**config.mk**
```make
export PLATFORM = asap7
export DESIGN_NAME = mymem_arbiter
export DESIGN_NICKNAME = d
export VERILOG_FILES = /design/src/rtl/mymem_arb_pkg.sv /design/src/rtl/mymem_arbiter_rr_arbiter.sv /design/src/rtl/mymem_arbiter.sv
export SDC_FILE = /design/constraint.sdc
export NUM_CORES = 1
export LEC_CHECK = 0
export BUFFER_PORTS_ARGS = -buffer_cell BUFx2_ASAP7_75t_R
export CAP_MARGIN = 10
export CORE_AREA = 1.5 1.5 18.6 18.8
export CORNER = TC
export DETAILED_ROUTE_END_ITERATION = 7
export DIE_AREA = 0 0 20.1 20.3
export GPL_ROUTABILITY_DRIVEN = 1
export PLACE_DENSITY = 0.94
export SLEW_MARGIN = 20
export SYNTH_ARGS = -nofsm -noshare
export SYNTH_HDL_FRONTEND = slang
export SYNTH_HIERARCHICAL = 1
export SYNTH_MINIMUM_KEEP_SIZE = 0
export SYNTH_SLANG_ARGS = --single-unit
```
**constraint.sdc**
```tcl
# times in ps, capacitances in fF
create_clock -name clock -period 1024 [get_ports clock]
set_clock_uncertainty 10 [all_clocks]
set_input_delay 102.4 -clock clock [delete_from_list [all_inputs] [get_ports clock]]
set_output_delay 102.4 -clock clock [all_outputs]
set_load 1 [all_outputs]
```
**src/rtl/mymem_arb_pkg.sv**
```systemverilog
// Shared defaults and helpers for the mymem arbiter slice.
//   NREQ_DEF / AW_DEF / DW_DEF : default requester count, address width, data width
//   id_width()                 : requester index width (at least one bit)
package mymem_arb_pkg;

    localparam int unsigned NREQ_DEF = 2;
    localparam int unsigned AW_DEF   = 10;
    localparam int unsigned DW_DEF   = 64;

    function automatic int unsigned id_width(input int unsigned n);
        return (n > 1) ? $clog2(n) : 1;
    endfunction

endpackage

```
**src/rtl/mymem_arbiter_rr_arbiter.sv**
```systemverilog
// Round-robin arbiter: picks the first set request at or above rr_ptr (wrapping).
//   clock, reset : rising-edge clock, synchronous active-low reset
//   req          : request vector
//   advance      : a grant was taken this cycle; move rr_ptr past the winner
//   grant_c      : one-hot grant (combinational)
//   grant_idx_c  : index of the granted requester (combinational)
module rr_arbiter
    import mymem_arb_pkg::*;
#(
    parameter  int unsigned NREQ = NREQ_DEF,
    localparam int unsigned IDW  = id_width(NREQ)
) (
    input  logic            clock,
    input  logic            reset,
    input  logic [NREQ-1:0] req,
    input  logic            advance,
    output logic [NREQ-1:0] grant_c,
    output logic [IDW-1:0]  grant_idx_c
);

    logic [IDW-1:0] rr_ptr_q;
    logic [IDW-1:0] rr_ptr_d;
    int unsigned    idx;
    logic           found;

    // Rotating priority search starting at rr_ptr
    always_comb begin
        grant_c     = '0;
        grant_idx_c = '0;
        found       = 1'b0;
        idx         = 0;
        for (int unsigned k = 0; k < NREQ; k++) begin
            idx = (32'(rr_ptr_q) + k) % NREQ;
            if (!found && req[IDW'(idx)]) begin
                found                = 1'b1;
                grant_c[IDW'(idx)]   = 1'b1;
                grant_idx_c          = IDW'(idx);
            end
        end
    end

    // Pointer moves to the requester after the winner, modulo NREQ
    always_comb begin
        rr_ptr_d = rr_ptr_q;
        if (advance) begin
            rr_ptr_d = (grant_idx_c == IDW'(NREQ - 1)) ? '0 : grant_idx_c + IDW'(1);
        end
    end

    always_ff @(posedge clock) begin
        if (!reset) begin
            rr_ptr_q <= '0;
        end else begin
            rr_ptr_q <= rr_ptr_d;
        end
    end

endmodule

```
**src/rtl/mymem_arbiter.sv**
```systemverilog
// Shares one single-port synchronous memory (1-cycle read latency) between NREQ requesters.
// Every request, read or write, gets one response word returned through a 1-entry slot.
//   clock, reset            : rising-edge clock, synchronous active-low reset
//   req_valid/ready/wren    : per-requester request handshake (req_ready is one-hot or zero)
//   req_addr, req_wrdata    : packed per-requester fields, requester i at [i*W +: W]
//   resp_valid/ready/data   : per-requester response slot (write returns pre-write contents)
//   mem_*                   : direct drive of / return from the memory port
//   idle                    : nothing in flight and all response slots empty
module mymem_arbiter
    import mymem_arb_pkg::*;
#(
    parameter  int unsigned NREQ = NREQ_DEF,
    parameter  int unsigned AW   = AW_DEF,
    parameter  int unsigned DW   = DW_DEF,
    localparam int unsigned IDW  = id_width(NREQ)
) (
    input  logic               clock,
    input  logic               reset,
    input  logic [NREQ-1:0]    req_valid,
    output logic [NREQ-1:0]    req_ready,
    input  logic [NREQ-1:0]    req_wren,
    input  logic [NREQ*AW-1:0] req_addr,
    input  logic [NREQ*DW-1:0] req_wrdata,
    output logic [NREQ-1:0]    resp_valid,
    input  logic [NREQ-1:0]    resp_ready,
    output logic [NREQ*DW-1:0] resp_data,
    output logic               mem_rqvalid,
    output logic               mem_wren,
    output logic [AW-1:0]      mem_addr,
    output logic [DW-1:0]      mem_wrdata,
    input  logic               mem_rdvalid,
    input  logic [DW-1:0]      mem_rddata,
    output logic               idle
);

    logic [NREQ-1:0]    elig;
    logic [NREQ-1:0]    grant;
    logic [IDW-1:0]     grant_idx;
    logic               grant_any;
    logic [NREQ-1:0]    inflight_oh;

    logic               inflight_vld_q, inflight_vld_d;
    logic [IDW-1:0]     inflight_id_q,  inflight_id_d;
    logic [NREQ-1:0]    resp_valid_q,   resp_valid_d;
    logic [NREQ*DW-1:0] resp_data_q,    resp_data_d;
    logic [AW-1:0]      addr_hold_q,    addr_hold_d;
    logic [DW-1:0]      wrdata_hold_q,  wrdata_hold_d;

    // A requester with a response pending (in flight or parked in its slot) may not issue again
    always_comb begin
        inflight_oh = '0;
        if (inflight_vld_q) begin
            inflight_oh[inflight_id_q] = 1'b1;
        end
    end

    // Reset gates eligibility so nothing reaches the memory while reset is low
    assign elig = req_valid & ~resp_valid_q & ~inflight_oh & {NREQ{reset}};

    rr_arbiter #(.NREQ(NREQ)) u_rr (
        .clock       (clock),
        .reset       (reset),
        .req         (elig),
        .advance     (grant_any),
        .grant_c     (grant),
        .grant_idx_c (grant_idx)
    );

    assign grant_any = |grant;
    assign req_ready = grant;

    // Memory port mux; address and write data hold their last granted values when idle
    always_comb begin
        addr_hold_d   = addr_hold_q;
        wrdata_hold_d = wrdata_hold_q;
        if (grant_any) begin
            addr_hold_d   = req_addr[32'(grant_idx)*AW +: AW];
            wrdata_hold_d = req_wrdata[32'(grant_idx)*DW +: DW];
        end
        mem_rqvalid = grant_any;
        mem_wren    = grant_any & req_wren[grant_idx];
        mem_addr    = addr_hold_d;
        mem_wrdata  = wrdata_hold_d;
    end

    // In-flight tracking and response slots; a returning slot is always empty beforehand
    always_comb begin
        inflight_vld_d = grant_any;
        inflight_id_d  = grant_idx;
        resp_valid_d   = resp_valid_q & ~resp_ready;
        resp_data_d    = resp_data_q;
        if (mem_rdvalid && inflight_vld_q) begin
            resp_valid_d[inflight_id_q]                  = 1'b1;
            resp_data_d[32'(inflight_id_q)*DW +: DW]     = mem_rddata;
        end
    end

    always_ff @(posedge clock) begin
        if (!reset) begin
            inflight_vld_q <= 1'b0;
            inflight_id_q  <= '0;
            resp_valid_q   <= '0;
            resp_data_q    <= '0;
            addr_hold_q    <= '0;
            wrdata_hold_q  <= '0;
        end else begin
            inflight_vld_q <= inflight_vld_d;
            inflight_id_q  <= inflight_id_d;
            resp_valid_q   <= resp_valid_d;
            resp_data_q    <= resp_data_d;
            addr_hold_q    <= addr_hold_d;
            wrdata_hold_q  <= wrdata_hold_d;
        end
    end

    assign resp_valid = resp_valid_q;
    assign resp_data  = resp_data_q;
    assign idle       = ~inflight_vld_q & ~|resp_valid_q;

endmodule
```
**asap7_excerpts/config.mk**
```make
# From asap7/config.mk (excerpt)
# The design's config.mk overrides what is set with ?=.
export DONT_USE_CELLS          = *x1p*_ASAP7* *xp*_ASAP7*
export DONT_USE_CELLS          += SDF* ICG*
export IO_PLACER_H             ?= M4
export IO_PLACER_V             ?= M5
export PLACE_DENSITY ?= 0.60
export MIN_ROUTING_LAYER       ?= M2
export MIN_CLK_ROUTING_LAYER   ?= M4
export MAX_ROUTING_LAYER       ?= M7
```
**asap7_excerpts/tech.lef**
```lef
# From asap7/lef/asap7_tech_1x_201209.lef (excerpt)
LAYER M2
  TYPE ROUTING ;
  DIRECTION HORIZONTAL ;
  WIDTH 0.018 ;
  PITCH 0.045 0.036 ;
END M2
LAYER M3
  TYPE ROUTING ;
  DIRECTION VERTICAL ;
  PITCH 0.036 ;
  WIDTH 0.018 ;
END M3
LAYER M4
  TYPE ROUTING ;
  DIRECTION HORIZONTAL ;
  PITCH 0.048 ;
  WIDTH 0.024 ;
END M4
LAYER M5
  TYPE ROUTING ;
  DIRECTION VERTICAL ;
  PITCH 0.048 ;
  WIDTH 0.024 ;
END M5
LAYER M6
  TYPE ROUTING ;
  DIRECTION HORIZONTAL ;
  PITCH 0.064 ;
  WIDTH 0.032 ;
END M6
LAYER M7
  TYPE ROUTING ;
  DIRECTION VERTICAL ;
  PITCH 0.064 ;
  WIDTH 0.032 ;
  TYPE ROUTING ;
  DIRECTION VERTICAL ;
END M7
# From asap7/lef/asap7sc7p5t_28_R_1x_220121a.lef (excerpt)
SITE asap7sc7p5t
  CLASS CORE ;
  SIZE 0.054 BY 0.270 ;
END asap7sc7p5t
```
**asap7_excerpts/setRC.tcl**
```tcl
# From asap7/setRC.tcl (excerpt)
# kohm/um and fF/um, for estimates until the routed wires are extracted.
set_layer_rc -layer M2 -resistance 4.62311E-02 -capacitance 1.84542E-01
set_layer_rc -layer M3 -resistance 3.63251E-02 -capacitance 1.53955E-01
set_layer_rc -layer M4 -resistance 2.03083E-02 -capacitance 1.89434E-01
set_layer_rc -layer M5 -resistance 1.93005E-02 -capacitance 1.71593E-01
set_layer_rc -layer M6 -resistance 1.18619E-02 -capacitance 1.76146E-01
set_layer_rc -layer M7 -resistance 1.25311E-02 -capacitance 1.47030E-01
set_wire_rc -signal -resistance 3.23151E-02 -capacitance 1.73323E-01
set_wire_rc -clock -resistance 5.13971E-02 -capacitance 1.44549E-01
```
**asap7_excerpts/cells.lib**
```liberty
/* Parts of the Liberty data used for synthesis and timing (excerpt, values as in the source).
   Cells: for some kinds of gate, the type with the most total area after synthesis of run 1. Some
   cells of the worst setup path after layout of run 1 are included. Some of that path's arcs have
   their delay table, with only the index points near the path's slews and loads. The other tables
   are samples, cut to their first index points. All files have the units and conditions of the
   first. Other cells, attributes and tables are omitted. */
/* asap7/lib/NLDM/asap7sc7p5t_AO_RVT_TT_nldm_211120.lib.gz */
library (asap7sc7p5t_AO_RVT_TT_nldm_211120) {
  delay_model : table_lookup;
  capacitive_load_unit (1,ff);
  leakage_power_unit : "1pW";
  time_unit : "1ps";
  voltage_unit : "1V";
  nom_temperature : 25;
  nom_voltage : 0.7;
  operating_conditions (PVT_0P7V_25C) {
    process : 1;
    temperature : 25;
    voltage : 0.7;
  }
  lu_table_template (delay_template_7x7_x1) {
    variable_1 : input_net_transition;
    variable_2 : total_output_net_capacitance;
  }
  cell (AOI211x1_ASAP7_75t_R) {
    area : 0.17496;
    leakage_power () {
      value : 89.8689;
    }
    pin (Y) {
      direction : output;
      function : "(!A1 * !B * !C) + (!A2 * !B * !C)";
    }
    pin (A1) {
      direction : input;
      capacitance : 0.821352;
    }
    pin (A2) {
      direction : input;
      capacitance : 0.905058;
    }
    pin (B) {
      direction : input;
      capacitance : 0.880672;
    }
    pin (C) {
      direction : input;
      capacitance : 0.96419;
    }
  }
  cell (AOI21x1_ASAP7_75t_R) {
    area : 0.11664;
    pin (Y) {
      direction : output;
      function : "(!A1 * !B) + (!A2 * !B)";
      timing () {
        related_pin : "A2";
        timing_sense : negative_unate;
        timing_type : combinational;
        cell_rise (delay_template_7x7_x1) {
          index_1 ("80, 160");
          index_2 ("0.72, 1.44");
          values ( \
            "22.7222, 27.3163", \
            "29.6034, 35.6474" \
          );
        }
      }
    }
    pin (A1) {
      direction : input;
      capacitance : 1.11252;
    }
    pin (A2) {
      direction : input;
      capacitance : 0.963289;
    }
    pin (B) {
      direction : input;
      capacitance : 1.13437;
    }
  }
}
/* asap7/lib/NLDM/asap7sc7p5t_INVBUF_RVT_TT_nldm_220122.lib.gz */
library (asap7sc7p5t_INVBUF_RVT_TT_nldm_211120) {
  lu_table_template (delay_template_7x7_x1) {
    variable_1 : input_net_transition;
    variable_2 : total_output_net_capacitance;
  }
  cell (BUFx24_ASAP7_75t_R) {
    area : 0.4374;
    pin (Y) {
      direction : output;
      function : "A";
      timing () {
        related_pin : "A";
        timing_sense : positive_unate;
        timing_type : combinational;
        cell_fall (delay_template_7x7_x1) {
          index_1 ("40, 80, 160, 320");
          index_2 ("46.08, 92.16");
          values ( \
            "45.5676, 54.557", \
            "57.3235, 66.4244", \
            "73.9716, 83.4696", \
            "96.4879, 106.558" \
          );
        }
      }
    }
    pin (A) {
      direction : input;
      capacitance : 2.35026;
    }
  }
  cell (INVx1_ASAP7_75t_R) {
    area : 0.04374;
    leakage_power () {
      value : 51.1588;
    }
    pin (Y) {
      direction : output;
      function : "!A";
    }
    pin (A) {
      direction : input;
      capacitance : 0.619928;
    }
  }
}
/* asap7/lib/NLDM/asap7sc7p5t_OA_RVT_TT_nldm_211120.lib.gz */
library (asap7sc7p5t_OA_RVT_TT_nldm_211120) {
  lu_table_template (delay_template_7x7_x1) {
    variable_1 : input_net_transition;
    variable_2 : total_output_net_capacitance;
  }
  cell (OA211x2_ASAP7_75t_R) {
    area : 0.11664;
    leakage_power () {
      value : 158.446;
    }
    pin (Y) {
      direction : output;
      function : "(A1 * B * C) + (A2 * B * C)";
    }
    pin (A1) {
      direction : input;
      capacitance : 0.488092;
    }
    pin (A2) {
      direction : input;
      capacitance : 0.516908;
    }
    pin (B) {
      direction : input;
      capacitance : 0.393812;
    }
    pin (C) {
      direction : input;
      capacitance : 0.404454;
    }
  }
  cell (OA21x2_ASAP7_75t_R) {
    area : 0.10206;
    pin (Y) {
      direction : output;
      function : "(A1 * B) + (A2 * B)";
      timing () {
        related_pin : "A1";
        timing_sense : positive_unate;
        timing_type : combinational;
        cell_fall (delay_template_7x7_x1) {
          index_1 ("10, 20, 40");
          index_2 ("1.44, 2.88");
          values ( \
            "25.1168, 28.5936", \
            "27.6404, 31.1131", \
            "32.2388, 35.7356" \
          );
        }
      }
    }
    pin (A1) {
      direction : input;
      capacitance : 0.554684;
    }
    pin (A2) {
      direction : input;
      capacitance : 0.584891;
    }
    pin (B) {
      direction : input;
      capacitance : 0.572654;
    }
  }
}
/* asap7/lib/NLDM/asap7sc7p5t_SEQ_RVT_TT_nldm_220123.lib */
library (asap7sc7p5t_SEQ_RVT_TT_nldm_220123) {
  power_lut_template (passive_power_template_7x1) {
    variable_1 : input_transition_time;
  }
  cell (DFFHQNx1_ASAP7_75t_R) {
    area : 0.2916;
    leakage_power () {
      value : 229.737;
    }
    pin (QN) {
      direction : output;
      function : "IQN";
    }
    pin (CLK) {
      direction : input;
      capacitance : 0.474736;
      internal_power () {
        when : "(!D * !QN)";
        fall_power (passive_power_template_7x1) {
          index_1 ("5, 10, 20");
          values ( \
            "0.573837, 0.570405, 0.564506" \
          );
        }
      }
    }
    pin (D) {
      direction : input;
      capacitance : 0.558822;
    }
    ff (IQN,IQNN) {
      clocked_on : "CLK";
      next_state : "!D";
    }
  }
}
/* asap7/lib/NLDM/asap7sc7p5t_SIMPLE_RVT_TT_nldm_211120.lib.gz */
library (asap7sc7p5t_SIMPLE_RVT_TT_nldm_211120) {
  lu_table_template (delay_template_7x7_x1) {
    variable_1 : input_net_transition;
    variable_2 : total_output_net_capacitance;
  }
  cell (NAND2x1_ASAP7_75t_R) {
    area : 0.08748;
    leakage_power () {
      value : 91.2355;
    }
    pin (Y) {
      direction : output;
      function : "(!A) + (!B)";
    }
    pin (A) {
      direction : input;
      capacitance : 0.990183;
    }
    pin (B) {
      direction : input;
      capacitance : 0.990331;
    }
  }
  cell (NAND2x2_ASAP7_75t_R) {
    area : 0.1458;
    pin (Y) {
      direction : output;
      function : "(!A) + (!B)";
      timing () {
        related_pin : "B";
        timing_sense : negative_unate;
        timing_type : combinational;
        cell_rise (delay_template_7x7_x1) {
          index_1 ("10, 20");
          index_2 ("1.44, 2.88, 5.76");
          values ( \
            "10.295, 13.3457, 19.2224", \
            "13.4508, 16.9193, 22.8014" \
          );
        }
      }
    }
    pin (A) {
      direction : input;
      capacitance : 1.92205;
    }
    pin (B) {
      direction : input;
      capacitance : 2.03952;
    }
  }
  cell (NOR2x2_ASAP7_75t_R) {
    area : 0.1458;
    pin (Y) {
      direction : output;
      function : "(!A * !B)";
      timing () {
        related_pin : "B";
        timing_sense : negative_unate;
        timing_type : combinational;
        cell_fall (delay_template_7x7_x1) {
          index_1 ("40, 80, 160");
          index_2 ("1.44, 2.88");
          values ( \
            "15.4181, 19.7415", \
            "20.3562, 26.1443", \
            "27.1927, 35.0518" \
          );
        }
      }
    }
    pin (A) {
      direction : input;
      capacitance : 1.93079;
    }
    pin (B) {
      direction : input;
      capacitance : 2.05083;
    }
  }
}
```
### Yosys cells after proc, flatten, opt, wreduce, memory -nomap -nowiden

Index checks and enable logic that the tools add are counted.

| operators by class | value |
|---|---|
| reductions and logical operators | 9 |
| magnitude comparators | 7 |
| multipliers | 1 |
| shifts and indexed selects | 4 |
| divide/modulo/power cells | 0 |
| bitwise operators | 12 |
| equality and inequality tests | 0 |
| add/subtract/negate cells | 3 |
| muxes and demuxes | 23 |

Operator list:

| operator | number |
|---|---|
| $bwmux 128 | 1 |
| $shift 64x34->128 const A | 1 |
| $shiftx 128x8->64 | 1 |
| $shiftx 64x34->128 | 1 |
| $mux 64 | 1 |
| $neg 7->34 | 1 |
| $shiftx 20x6->10 | 1 |
| $mux 1 | 13 |
| $mux 10 | 1 |
| $and 2x2->2 | 4 |
| $lt 1x2->1 const B | 4 |
| $mux 2 | 4 |
| $not 2->2 | 3 |
| $logic_and 1x1->1 | 5 |
| $mul 1x3->4 const B | 1 |
| $or 2x2->2 | 2 |
| $reduce_or 2->1 | 2 |
| $demux 1 s1 | 3 |
| $ge 1x1->1 const B | 3 |
| $add 1x1->1 const B | 2 |
| $and 1x1->1 | 2 |
| $logic_not 1->1 | 2 |
| $not 1->1 | 1 |

| storage, ports and cells | value |
|---|---|
| memory bits (writable) | 0 |
| input port bits | 221 |
| bits in latches | 0 |
| output and inout port bits | 209 |
| logic and storage cells | 66 |
| memory bits (read-only) | 0 |
| flip-flop bits (word level) | 207 |
| memories kept | 0 |

### Logic depth before layout (Yosys ltp)

Gate-level depths: netlist of run 1.

| logic depth | value |
|---|---|
| depth after elaboration | 17 |
| depth in mapped cells | 14 |
| mapped depth without buffers | 8 |

### Hierarchy

Netlist of run 1, hierarchy kept.

By module, submodules not included:

| module | cells each | times used | area an instance (um^2) |
|---|---|---|---|
| mymem_arbiter | 1311 | 1 | 159.986 |
| rr_arbiter | 10 | 1 | 1.181 |

### Worst setup path before layout of run 1

OpenSTA, ideal clock, no wires.

| path | value |
|---|---|
| path type | input to output |
| start | input port reset |
| end | output port mem_addr[0] |
| cell stages on the path | 14 |
| slack | 486.5 ps |
| arrival | 425.1 ps |
| path through | BUFx3 BUFx3 BUFx2 AND3x1 OA21x2 NAND2x2 AND2x2 BUFx2 NOR2x2 INVx2 BUFx3 BUFx3 OA211x2 AOI21x1 |

| between the ends | value |
|---|---|
| longest elaborated chain between the ends | 10 |
| elaborated cells on any way between the ends | 17 |

Ends and longest elaborated chain:

| item | line | text |
|---|---|---|
| from (decl) | mymem_arbiter.sv:18 | `input logic reset,` |
| $and 2x2->2 * | mymem_arbiter.sv:58 | `assign elig = req_valid & ~resp_valid_q & ~inflight_oh & {NREQ{reset}};` |
| via elig[0] | mymem_arbiter.sv:36 | `logic [NREQ-1:0] elig;` |
| $mux 1 (implied by the code) (2 in a row) | mymem_arbiter_rr_arbiter.sv:34 | `if (!found && req[IDW'(idx)]) begin` |
| $mux 1 | mymem_arbiter_rr_arbiter.sv:34 |  |
| $logic_not 1->1 | mymem_arbiter_rr_arbiter.sv:34 |  |
| $logic_and 1x1->1 | mymem_arbiter_rr_arbiter.sv:34 |  |
| $mux 1 * | mymem_arbiter_rr_arbiter.sv:34 |  |
| via grant_idx | mymem_arbiter.sv:38 | `logic [IDW-1:0] grant_idx;` |
| $mul 1x3->4 * | mymem_arbiter.sv:77 | `addr_hold_d = req_addr[32'(grant_idx)*AW +: AW];` |
| $shiftx 20x6->10 * | mymem_arbiter.sv:77 |  |
| $mux 10 * | mymem_arbiter.sv:76 | `if (grant_any) begin` |
| to (decl) | mymem_arbiter.sv:29 | `output logic [AW-1:0] mem_addr,` |

Mark *: on every way through the listed nets, which the timed path passes. The rest lies on a longest branch. The select of a mux whose other input is x is not followed.

### Worst setup path in the final report of run 1

| path | value |
|---|---|
| start | register inflight_id_q |
| end | output port mem_wrdata[15] |

| between the ends | value |
|---|---|
| longest elaborated chain between the ends | 16 |
| elaborated cells on any way between the ends | 24 |

Ends and longest elaborated chain:

| item | line | text |
|---|---|---|
| from (decl) | mymem_arbiter.sv:43 | `logic [IDW-1:0] inflight_id_q, inflight_id_d;` |
| from (signal assigned) | mymem_arbiter.sv:108 | `inflight_id_q <= inflight_id_d;` |
| $lt 1x2->1 (implied by the code) / $ge 1x1->1 (equally long branches) | mymem_arbiter.sv:53 | `inflight_oh[inflight_id_q] = 1'b1;` |
| $logic_and 1x1->1 (implied by the code) | mymem_arbiter.sv:53 |  |
| $mux 1 (implied by the code) | mymem_arbiter.sv:53 |  |
| $demux 1 s1 * | mymem_arbiter.sv:53 |  |
| $mux 2 * | mymem_arbiter.sv:52 | `if (inflight_vld_q) begin` |
| $not 2->2 * | mymem_arbiter.sv:58 |  |
| $and 2x2->2 * (2 in a row) | mymem_arbiter.sv:58 |  |
| via elig[0] | mymem_arbiter.sv:36 |  |
| $mux 1 (implied by the code) (2 in a row) | mymem_arbiter_rr_arbiter.sv:34 |  |
| $mux 1 | mymem_arbiter_rr_arbiter.sv:34 |  |
| $logic_not 1->1 | mymem_arbiter_rr_arbiter.sv:34 |  |
| $logic_and 1x1->1 | mymem_arbiter_rr_arbiter.sv:34 |  |
| $mux 1 / $mux 2 (equally long branches) | mymem_arbiter_rr_arbiter.sv:34 |  |
| $shiftx 128x8->64 / $reduce_or 2->1 (equally long branches) | mymem_arbiter.sv:78, mymem_arbiter.sv:69 |  |
| $mux 64 * | mymem_arbiter.sv:76 |  |
| to (decl) | mymem_arbiter.sv:30 | `output logic [DW-1:0] mem_wrdata,` |

Marks and branches as above.

### The excerpt's cells in the synthesized netlist of run 1

Cells by type:

| library cell | number | area of all instances (um^2) |
|---|---|---|
| DFFHQNx1 | 207 | 60.361 |
| AOI211x1 | 74 | 12.947 |
| NAND2x1 | 138 | 12.072 |
| INVx1 | 275 | 12.028 |
| AOI21x1 | 75 | 8.748 |
| OA211x2 | 74 | 8.631 |
| OA21x2 | 4 | 0.408 |
| NAND2x2 | 1 | 0.146 |
| NOR2x2 | 1 | 0.146 |
| types not in the excerpt (16) | 472 | 45.679 |
| all cells | 1321 | 161.167 |

### Slew, load and delay along the final worst setup path of run 1

Extracted parasitics: loads include the wires, and delays are computed at the effective capacitance, not at the whole load.

| launch | value |
|---|---|
| path type | register to output |
| launch clock arrival | 97.2 ps |

Arcs:

| library cell | pins | edge in and out | input wire delay (ps) | slew at the input (ps) | fanout | load capacitance (fF) | cell delay (ps) | arrival at the output (ps) |
|---|---|---|---|---|---|---|---|---|
| DFFHQNx3 | CLK to QN | rise to rise | 0.0 | 16.6 | 37 | 24.92 | 103.2 | 200.4 |
| INVx1 | A to Y | rise to fall | 2.8 | 102.0 | 3 | 2.03 | 30.0 | 233.3 |
| OA21x2 | A1 to Y | fall to fall | 0.2 | 36.0 | 2 | 2.86 | 34.7 | 268.1 |
| NAND2x2 | B to Y | fall to rise | 0.2 | 17.0 | 2 | 1.57 | 12.8 | 281.1 |
| AND2x2 | B to Y | rise to rise | 0.1 | 21.6 | 27 | 23.27 | 65.3 | 346.5 |
| NOR2x2 | B to Y | rise to fall | 2.2 | 116.0 | 2 | 2.45 | 28.1 | 376.8 |
| BUFx10 | A to Y | fall to fall | 0.2 | 31.0 | 77 | 81.95 | 40.7 | 417.7 |
| BUFx24 | A to Y | fall to fall | 42.2 | 145.6 | 72 | 76.81 | 65.6 | 525.5 |
| AOI21x1 | A2 to Y | fall to rise | 48.1 | 155.7 | 1 | 0.86 | 30.4 | 603.9 |
| BUFx2 | A to Y | rise to rise | 0.1 | 35.3 | 1 | 1.53 | 26.5 | 630.5 |

| at the end point | value |
|---|---|
| arrival | 630.7 ps |
| required time | 911.6 ps |
| slack | 280.9 ps |

==> results of run 1 <==
==> cells in the final DEF, fill, tap and decap left out, drive strengths merged <==
master / synthesis / routed
AND2: 70 / 70
AND3: 4 / 4
AND5: 64 / 64
AO21: 65 / 65
AOI21: 75 / 75
AOI211: 74 / 74
AOI221: 1 / 1
BUF: 135 / 491
DFFHQN: 207 / 207
INV: 277 / 278
NAND2: 139 / 139
NOR2: 2 / 2
OA21: 4 / 4
OA211: 74 / 74
OAI21: 64 / 64
OR2: 1 / 1
OR3: 1 / 1
OR5: 64 / 64
==> worst max-delay path, delay by kind of cell (launching register included) <==
family / cells / cell delay [ps]
buffers and inverters: 4 / 163
flip-flops: 1 / 103
AND/OR/NAND/NOR: 3 / 106
AO/OA/AOI/OAI: 2 / 65
==> cells in the mapped netlist, types with 64 or more instances <==
library cell,instances
AND5x1,64
INVx1,275
AOI211x1,74
AO21x1,65
NAND2x1,138
AOI21x1,75
OA211x2,74
DFFHQNx1,207
AND2x2,69
BUFx2,109
OR5x1,64
OAI21x1,64
==> worst paths after layout <==
| check | from | end | slack (ps) | depth (start not counted) |
|---|---|---|---|---|
| worst min-delay path | resp_ready[0] | resp_valid[0]$_SDFF_PN0_ | 22 | 3 |
| worst max register to register | inflight_id_q$_SDFF_PN0_ | wrdata_hold_q[20]$_SDFF_PN0_ | 490 | 8 |
| worst max-delay path | inflight_id_q$_SDFF_PN0_ | mem_wrdata[15] | 281 | 9 |
| worst min register to register | wrdata_hold_q[54]$_SDFF_PN0_ | wrdata_hold_q[54]$_SDFF_PN0_ | 51 | 1 |
==> metal layers <==
layer | vias up | track usage | wire length (um)
M7 | - | 0.00222 | 9
M6 | 4 | 0 | 0
M5 | 4 | 0.0457 | 274
M4 | 240 | 0.0965 | 905
M3 | 1171 | 0.243 | 2040
M2 | 6944 | 0.244 | 1360
M1 | 5140 | - | -
==> metrics by stage <==
step	instance area [um^2]	instances	hold slack, ps	total power [mW]	setup slack [ps]
6_report	196	1804	21.8	0.599	281
4_1_cts	194	1797	19.1	0.595	289
2_1_floorplan	161	1321	49.3	0.353	487
3_3_place_gp	187	1751	50.9	0.392	396
3_5_place_dp	187	1751	51.0	0.394	386
5_1_grt	196	1804	16.6	0.614	290
==> power groups by stage <==
stage,logic [mW],registers [mW],clock network [mW]
5_1_grt,0.128,0.268,0.218
2_1_floorplan,0.0795,0.274,0
3_5_place_dp,0.117,0.276,0
4_1_cts,0.118,0.269,0.209
3_3_place_gp,0.115,0.276,0
6_report,0.123,0.268,0.208
==> cell type report <==
type / instances / area [um^2]
repair buffers: 446 / 35.1
clock buffers: 45 / 6.63
fillers: 1231 / 94.0
clock inverters: 1 / 0.0729
inverters: 277 / 12.2
flip-flops and latches: 207 / 60.4
multi-input cells: 702 / 78.2
well taps: 126 / 3.67
==> sequential cells by signal (all words and copies together), names as in the netlist <==
register and cells:
u_rr/rr_ptr_q 1, inflight_id_q 1, addr_hold_q 10, resp_data 128
inflight_vld_q 1, resp_valid 2, wrdata_hold_q 64
==> logic make-up after synthesis <==
family                 count (synthesis)
and+or+nand+nor                      345
DFF                                  207
AOI/OAI and AO/OA                    357
buffers and inverters                412
==> results_dict.tcl, run 1 <==
set metrics [dict create \
    sw_frac_of_total 0.277 \
    setup.worst_path.end_class "primary output" \
    ctsHoldBuffers 0 \
    die_h_um 20.3 \
    net-switching-power_mw 0.166 \
    grt_pass1_vias 12600 \
    coreArea_um2 290 \
    syn_area_um2 161 \
    clk_pin_slew_ps 17 \
    synth_xor_area_frac 0 \
    viasPerCell 7.49 \
    status "finished, final reports clean" \
    postCtsResizedCells 0 \
    area_growth_pct 21.8 \
    grt_pass1_wl_um 6760 \
    cts_setup_buffers 0 \
    cp_data_arrival_time_ps 631 \
    synth_ff_type "DFFHQNx1" \
    cts_buffers 25 \
    leakagePower_nw 180 \
    yosys_warnings 33 \
    cts_tree "built" \
    grtUsageTotal 0.128 \
    utilization 0.676 \
    rsz0062_at_grt "no" \
    wl_per_cell_um 2.54 \
    start_kind "flip-flop" \
    max_stage_delay_ps 103 \
    finalCritPeriodShare 0.726 \
    synth_compound_area_frac 0.274 \
    drv_slew 0 \
    synthArstFlopShare 0 \
    max_slew_margin 0.195 \
    grt_max_degree 149 \
    synth_cell_types 25 \
    gp_congestion 0.740 \
    crit_slowest_cell "DFFHQNx3" \
    clock_latency_ps 97 \
    first_pass_iters 4 \
    cts_sinks 207 \
    critPathMaxFanout 77 \
    synth_nets 1542 \
    netlist.area_leader.share 0.375 \
    synth_comb_area_leader "compound AO/OA/AOI/OAI gates" \
    hold_path_class "in2reg" \
    finalSetupViolations 0 \
    clock_power_share 0.348 \
    critical_path_class "reg2out" \
    finalHoldViolations 0 \
    power_frac_seq 0.447 \
    worstPathRequired_ps 912 \
    p_per_area_nw_per_um2 3050 \
    ys_ff_latch 207 \
    drt-initial-drc-count 282 \
    grt.overflow.total 0 \
    hpwl_um 3300 \
    tightestPinTransition_ps 258 \
    syn_area_per_cell_um2 0.122 \
    intPower_mw 0.433 \
    dieArea_um2 408 \
    io_buffers 429 \
    final.min_clock_period_ps 743 \
    cts_max_level 1 \
    maxCapViolations 0 \
    totalWireLength_um 4580 \
    synth_fa_ha_area_frac 0 \
    synth_area_leaders "DFFHQNx1 37%, AOI211x1 8.0%, NAND2x1 7.5%" \
    vias 13500 \
    final_nets 1880 \
    seq_area_frac_synth 0.375 \
    synth_area_leader_cell "DFFHQNx1" \
    rows 63 \
    tns_ps 0 \
    num_io_pins 430 \
    combPwrFrac 0.205 \
    antenna_cells 0 \
    cts_root_buf "BUFx4" \
    fp.dieW_um 20.1 \
    crit_chain "INVx1 > OA21x2 > NAND2x2 > AND2x2 > NOR2x2 > BUFx10 > BUFx24 > AOI21x1 > BUFx2" \
    synthSimpleGateAreaFrac 0.212 \
    max_freq_mhz 1350 \
    initial_utilization 0.555 \
    ant_nets 0 \
    drc_errors 0 \
    ir_drop_uv 1350 \
    cts_max_path_buffers 3 \
    drive_gt1_frac 0.387 \
    syn_inst 1321 \
]
(Power assumes the default switching activity.)
==> run 2, diff against run 1 <==
CORE_AREA = 1.5 1.5 19.3 19.5   (was 1.5 1.5 18.6 18.8)
DIE_AREA = 0 0 20.8 21   (was 0 0 20.1 20.3)
PLACE_DENSITY = 0.88   (was 0.94)
clock period = 690 ps   (was 1024 ps; I/O delays follow)
==> run 2 against run 1 <==
  * Via count increased by 1.5%
  * Global-route usage decreased by 0.68 points
  * Critical path depth increased by 1
  * Register-to-register slack got worse by 290 ps
  * Critical path type unchanged
  * Die area increased by 7.1%
  * Clock power increased by 43%
  * First-iteration DRC count increased by 44%
  * Worst setup slack got worse by 260 ps
  * Largest power group unchanged
==> results_dict.tcl, run 2 (synthesized netlist as in run 1, its figures left out) <==
set metrics [dict create \
    totalWireLength_um 4620 \
    drc_errors 0 \
    cts_tree "built" \
    hold_path_class "in2reg" \
    power_frac_seq 0.450 \
    gp_congestion 0.636 \
    r2r-start "inflight_id_q$_SDFF_PN0_" \
    antenna_cells 0 \
    reg2reg_depth 9 \
    final_cell_mix "499 x BUFx2, 273 x INVx1, 205 x DFFHQNx1" \
    grtUsageTotal 0.121 \
    vias 13700 \
    final_nets 1947 \
    viasPerCell 7.31 \
    cts_max_path_buffers 3 \
    cts_sinks 207 \
    cp-startpoint "inflight_id_q$_SDFF_PN0_" \
    cts_setup_buffers 0 \
    worstPathRequired_ps 611 \
    combPwrFrac 0.212 \
    drt-initial-drc-count 407 \
    final.min_clock_period_ps 667 \
    clock_latency_ps 96 \
    min_from "mem_rddata[6]" \
    setup_slack_ps 22.6 \
    ant_nets 0 \
    final_cells 1875 \
    wl_per_cell_um 2.46 \
    num_io_pins 430 \
    dieArea_um2 437 \
    grt_pass1_vias 12700 \
    hold_depth 4 \
    mostFrequentLayoutCell "BUFx2" \
    intPower_mw 0.638 \
    largest_reg_flops 128 \
    max_freq_mhz 1500 \
    nFillCells 1451 \
    initial_utilization 0.509 \
    holdWs_ps 2.55 \
    status "finished, final reports clean" \
    maxCapViolations 0 \
    io_buffers 429 \
    p_per_area_nw_per_um2 4400 \
    max_slew_margin 0.302 \
    sw_frac_of_total 0.277 \
    clk_pin_slew_ps 16 \
    dp_slack_ps 172 \
    fp.dieW_um 20.8 \
    start_kind "flip-flop" \
    setup.worst_path.end_class "primary output" \
    grt_pass1_wl_um 6850 \
    grt.overflow.total 0 \
    first_pass_iters 4 \
    rsz0062_at_grt "no" \
    cts_root_buf "BUFx4" \
    coreArea_um2 317 \
    grt_max_degree 153 \
    area_growth_pct 24.4 \
    finalCritPeriodShare 0.967 \
    cts_max_level 1 \
    cts_buffers 25 \
    finalHoldViolations 0 \
    critPathMaxFanout 107 \
    ir_drop_uv 1430 \
    clock_power_share 0.338 \
    tightestPinTransition_ps 223 \
    rows 66 \
    place_inst 1762 \
    critical_path_class "reg2out" \
    postCtsResizedCells 0 \
    leakagePower_nw 183 \
    cp_data_arrival_time_ps 588 \
    finalSetupViolations 0 \
    tns_ps 0 \
    drive_gt1_frac 0.410 \
    die_h_um 21 \
    hpwl_um 3220 \
    net-switching-power_mw 0.245 \
    drv_slew 0 \
]
==> run 2: changes by cell type in the layout (fill, tap and decap cells not counted) <==
cell and delta:
BUFx10 +2, BUFx12f -1, BUFx16f -2, BUFx2 +63, BUFx24 -1, BUFx3 +6, BUFx4f +1, BUFx6f -2
INVx3 -1
==> run 2: per-stage QoR <==
step,instance area (um^2),power (mW),util
after floorplan,161,0.524,-
after global placement,188,0.582,0.592
after detailed placement,188,0.584,0.592
after CTS,198,0.879,0.626
after global routing,200,0.906,0.633
final,200,0.883,0.633
==> run 2: worst paths after layout <==
path	to	slack (ps)
max	mem_wrdata[9]	23
min	resp_data[70]$_SDFFE_PN0P_	3
max reg2reg	wrdata_hold_q[9]$_SDFF_PN0_	200
min reg2reg	wrdata_hold_q[20]$_SDFF_PN0_	51
==> run 2: power groups by stage <==
stage	Clock [mW]	Sequential, mW	Combinational, mW
2_1_floorplan	0	0.406	0.118
3_3_place_gp	0	0.408	0.174
3_5_place_dp	0	0.408	0.176
4_1_cts	0.299	0.397	0.183
5_1_grt	0.312	0.397	0.197
6_report	0.298	0.397	0.188
==> run 2: area by class of cell <==
type	count	area, um^2	share of cell area
tap	132	3.85	0.0192
multi-input combinational	702	78.2	0.390
clock buffer	44	6.37	0.0318
inverter	277	12.2	0.0609
timing repair buffer	513	39.4	0.197
sequential	207	60.4	0.301
==> run 2: critical path, cell delays in order (launching register included) <==
cell,delay (ps)
DFFHQNx3,112
INVx1,35
OA21x2,36
NAND2x2,11
AND2x2,26
BUFx10,32
BUFx24,46
NAND2x1,42
OA211x2,37
AOI21x1,12
BUFx2,27
==> run 2: what timing repair did <==
| action | 4_1_cts | 5_1_grt |
|---|---|---|
| setup endpoints to repair | 0 | 0 |
| hold buffers | 58 | 7 |
| endpoints found under the hold margin | 78 | 9 |
==> run 2: layer usage <==
metal  part of all wire  routed length, um  track usage
M7                    0                  0            0
M6                    0                  0            0
M5                0.050                229       0.0352
M4                 0.20                914       0.0903
M3                 0.44               2040        0.224
M2                 0.31               1430        0.247
==> run 3, diff against run 2 <==
PLACE_DENSITY = not set   (was 0.88)
PLACE_DENSITY_LB_ADDON = 0.3   (was not set)
==> run 3 against run 2 <==
  * Count of clock-buffer cells in the layout up 4
  * Critical path type unchanged
  * Clock power down 2%
  * Largest power group unchanged
  * Fmax down 2.8%
  * Critical path depth up 1
  * Critical endpoint is now mem_wrdata[18]
==> results_dict.tcl, run 3 (synthesized netlist as in run 1, its figures left out) <==
set metrics [dict create \
    rr_endpoint "wrdata_hold_q[16]$_SDFF_PN0_" \
    die_h_um 21 \
    dp_slack_ps 149 \
    dr_wl_m4_um 739 \
    wl_per_cell_um 2.39 \
    grt_use_m3 0.218 \
    p_total_mw 0.878 \
    clock_latency_ps 96 \
    m4_usage 0.0741 \
    drc_errors 0 \
    use_m2 0.242 \
    grt_most_used_layer "M2" \
    nFillCells 1666 \
    cts_sinks 207 \
    totalWireLength_um 4510 \
    final.min_clock_period_ps 687 \
    critical_path_class "reg2out" \
    worstPathRequired_ps 611 \
    cts_max_path_buffers 3 \
    clk_pin_slew_ps 16 \
    ant_nets 0 \
    critPathMaxFanout 87 \
    dr_wl_m3_um 1990 \
    grtUsageTotal 0.117 \
    cts_max_level 1 \
    area_growth_pct 25.0 \
    status "finished, final reports clean" \
    first_pass_iters 3 \
    drive_gt1_frac 0.413 \
    min_from "req_wrdata[12]" \
    holdWs_ps 4.65 \
    fin_area_um2 201 \
    final_cell_mix "515 x BUFx2, 273 x INVx1, 205 x DFFHQNx1" \
    utilization 0.636 \
    gp_congestion 0.617 \
    mostFrequentLayoutCell "BUFx2" \
    reg2reg_depth 9 \
    finalCritPeriodShare 0.995 \
    tns_ps 0 \
    ir_drop_uv 1210 \
    viasPerCell 7.24 \
    cp_data_arrival_time_ps 608 \
    place_area_um2 187 \
    grt.overflow.total 0 \
    cts_root_buf "BUFx4" \
    setup.worst_path.end_class "primary output" \
    vias 13600 \
    max_freq_mhz 1460 \
    grt_max_degree 153 \
    tightestPinTransition_ps 241 \
    final_nets 1953 \
    hold_depth 4 \
    finalHoldViolations 0 \
    max_slew_margin 0.246 \
    r2r_slack_ps 177 \
    initial_utilization 0.509 \
    rsz0062_at_grt "no" \
    rows 66 \
    setup_slack_ps 3.47 \
    largest_reg_flops 128 \
    fp.dieW_um 20.8 \
    leakagePower_nw 185 \
    postCtsResizedCells 0 \
    dieArea_um2 437 \
    grt_pass1_vias 12600 \
    cts_tree "built" \
    num_io_pins 430 \
    coreArea_um2 317 \
    cts_buffers 26 \
    finalSetupViolations 0 \
    start_kind "flip-flop" \
    r2r-start "inflight_id_q$_SDFF_PN0_" \
    wl_m2_um 1480 \
    place_inst 1758 \
    drv_slew 0 \
    hpwl_um 3130 \
    io_buffers 429 \
    hold_path_class "in2reg" \
    maxCapViolations 0 \
    p_per_area_nw_per_um2 4360 \
    antenna_cells 0 \
    final_cells 1884 \
    grt_pass1_wl_um 6670 \
    min_to "wrdata_hold_q[12]$_SDFF_PN0_" \
    drt-initial-drc-count 463 \
]
==> run 3: cell type report <==
cell class                      instances  area (um^2)  area share
Sequential cell                       207         60.4       0.300
Clock buffer                           48         6.30      0.0313
Timing Repair Buffer                  518         40.5       0.201
Multi-Input combinational cell        702         78.2       0.388
Inverter                              277         12.2      0.0606
Tap cell                              132         3.85      0.0191
==> run 3: how the worst max path moves through the flow <==
stage | to | slack, ps | from | cells after the start
2_1_floorplan | mem_wrdata[35] | 219 | reset | 14
3_3_place_gp | mem_wrdata[17] | 149 | reset | 10
3_5_place_dp | mem_wrdata[19] | 149 | reset | 10
4_1_cts | mem_wrdata[19] | 49 | inflight_id_q$_SDFF_PN0_ | 9
5_1_grt | mem_wrdata[17] | 11 | inflight_id_q$_SDFF_PN0_ | 11
6_report | mem_wrdata[18] | 3 | inflight_id_q$_SDFF_PN0_ | 11
==> run 3: critical path: stages (launching register included) <==
cell and delay (ps):
DFFHQNx3 101, INVx1 30, OA21x2 34, NAND2x2 11
AND2x2 26, BUFx10 24, BUFx24 27, BUFx24 75
NAND2x1 24, OA211x2 33, AOI21x1 10, BUFx2 26
==> run 3: power breakdown <==
part | switching [mW] | internal, mW
registers | 0.0143 | 0.383
logic | 0.0996 | 0.0898
clock network | 0.128 | 0.162
total | 0.242 | 0.635
==> run 3: per-layer routing <==
layer  vias up  part of all wire
M7           -                 0
M6           0                 0
M5           2             0.067
M4         263              0.16
M3        1069              0.44
M2        7014              0.33
M1        5287                 -
==> run 3: timing repair <==
| item | CTS | global route |
|---|---|---|
| endpoints found under the setup margin | 0 | 27 |
| setup buffers | 0 | 1 |
| hold buffers | 65 | 5 |
| endpoints found under the hold margin | 81 | 4 |
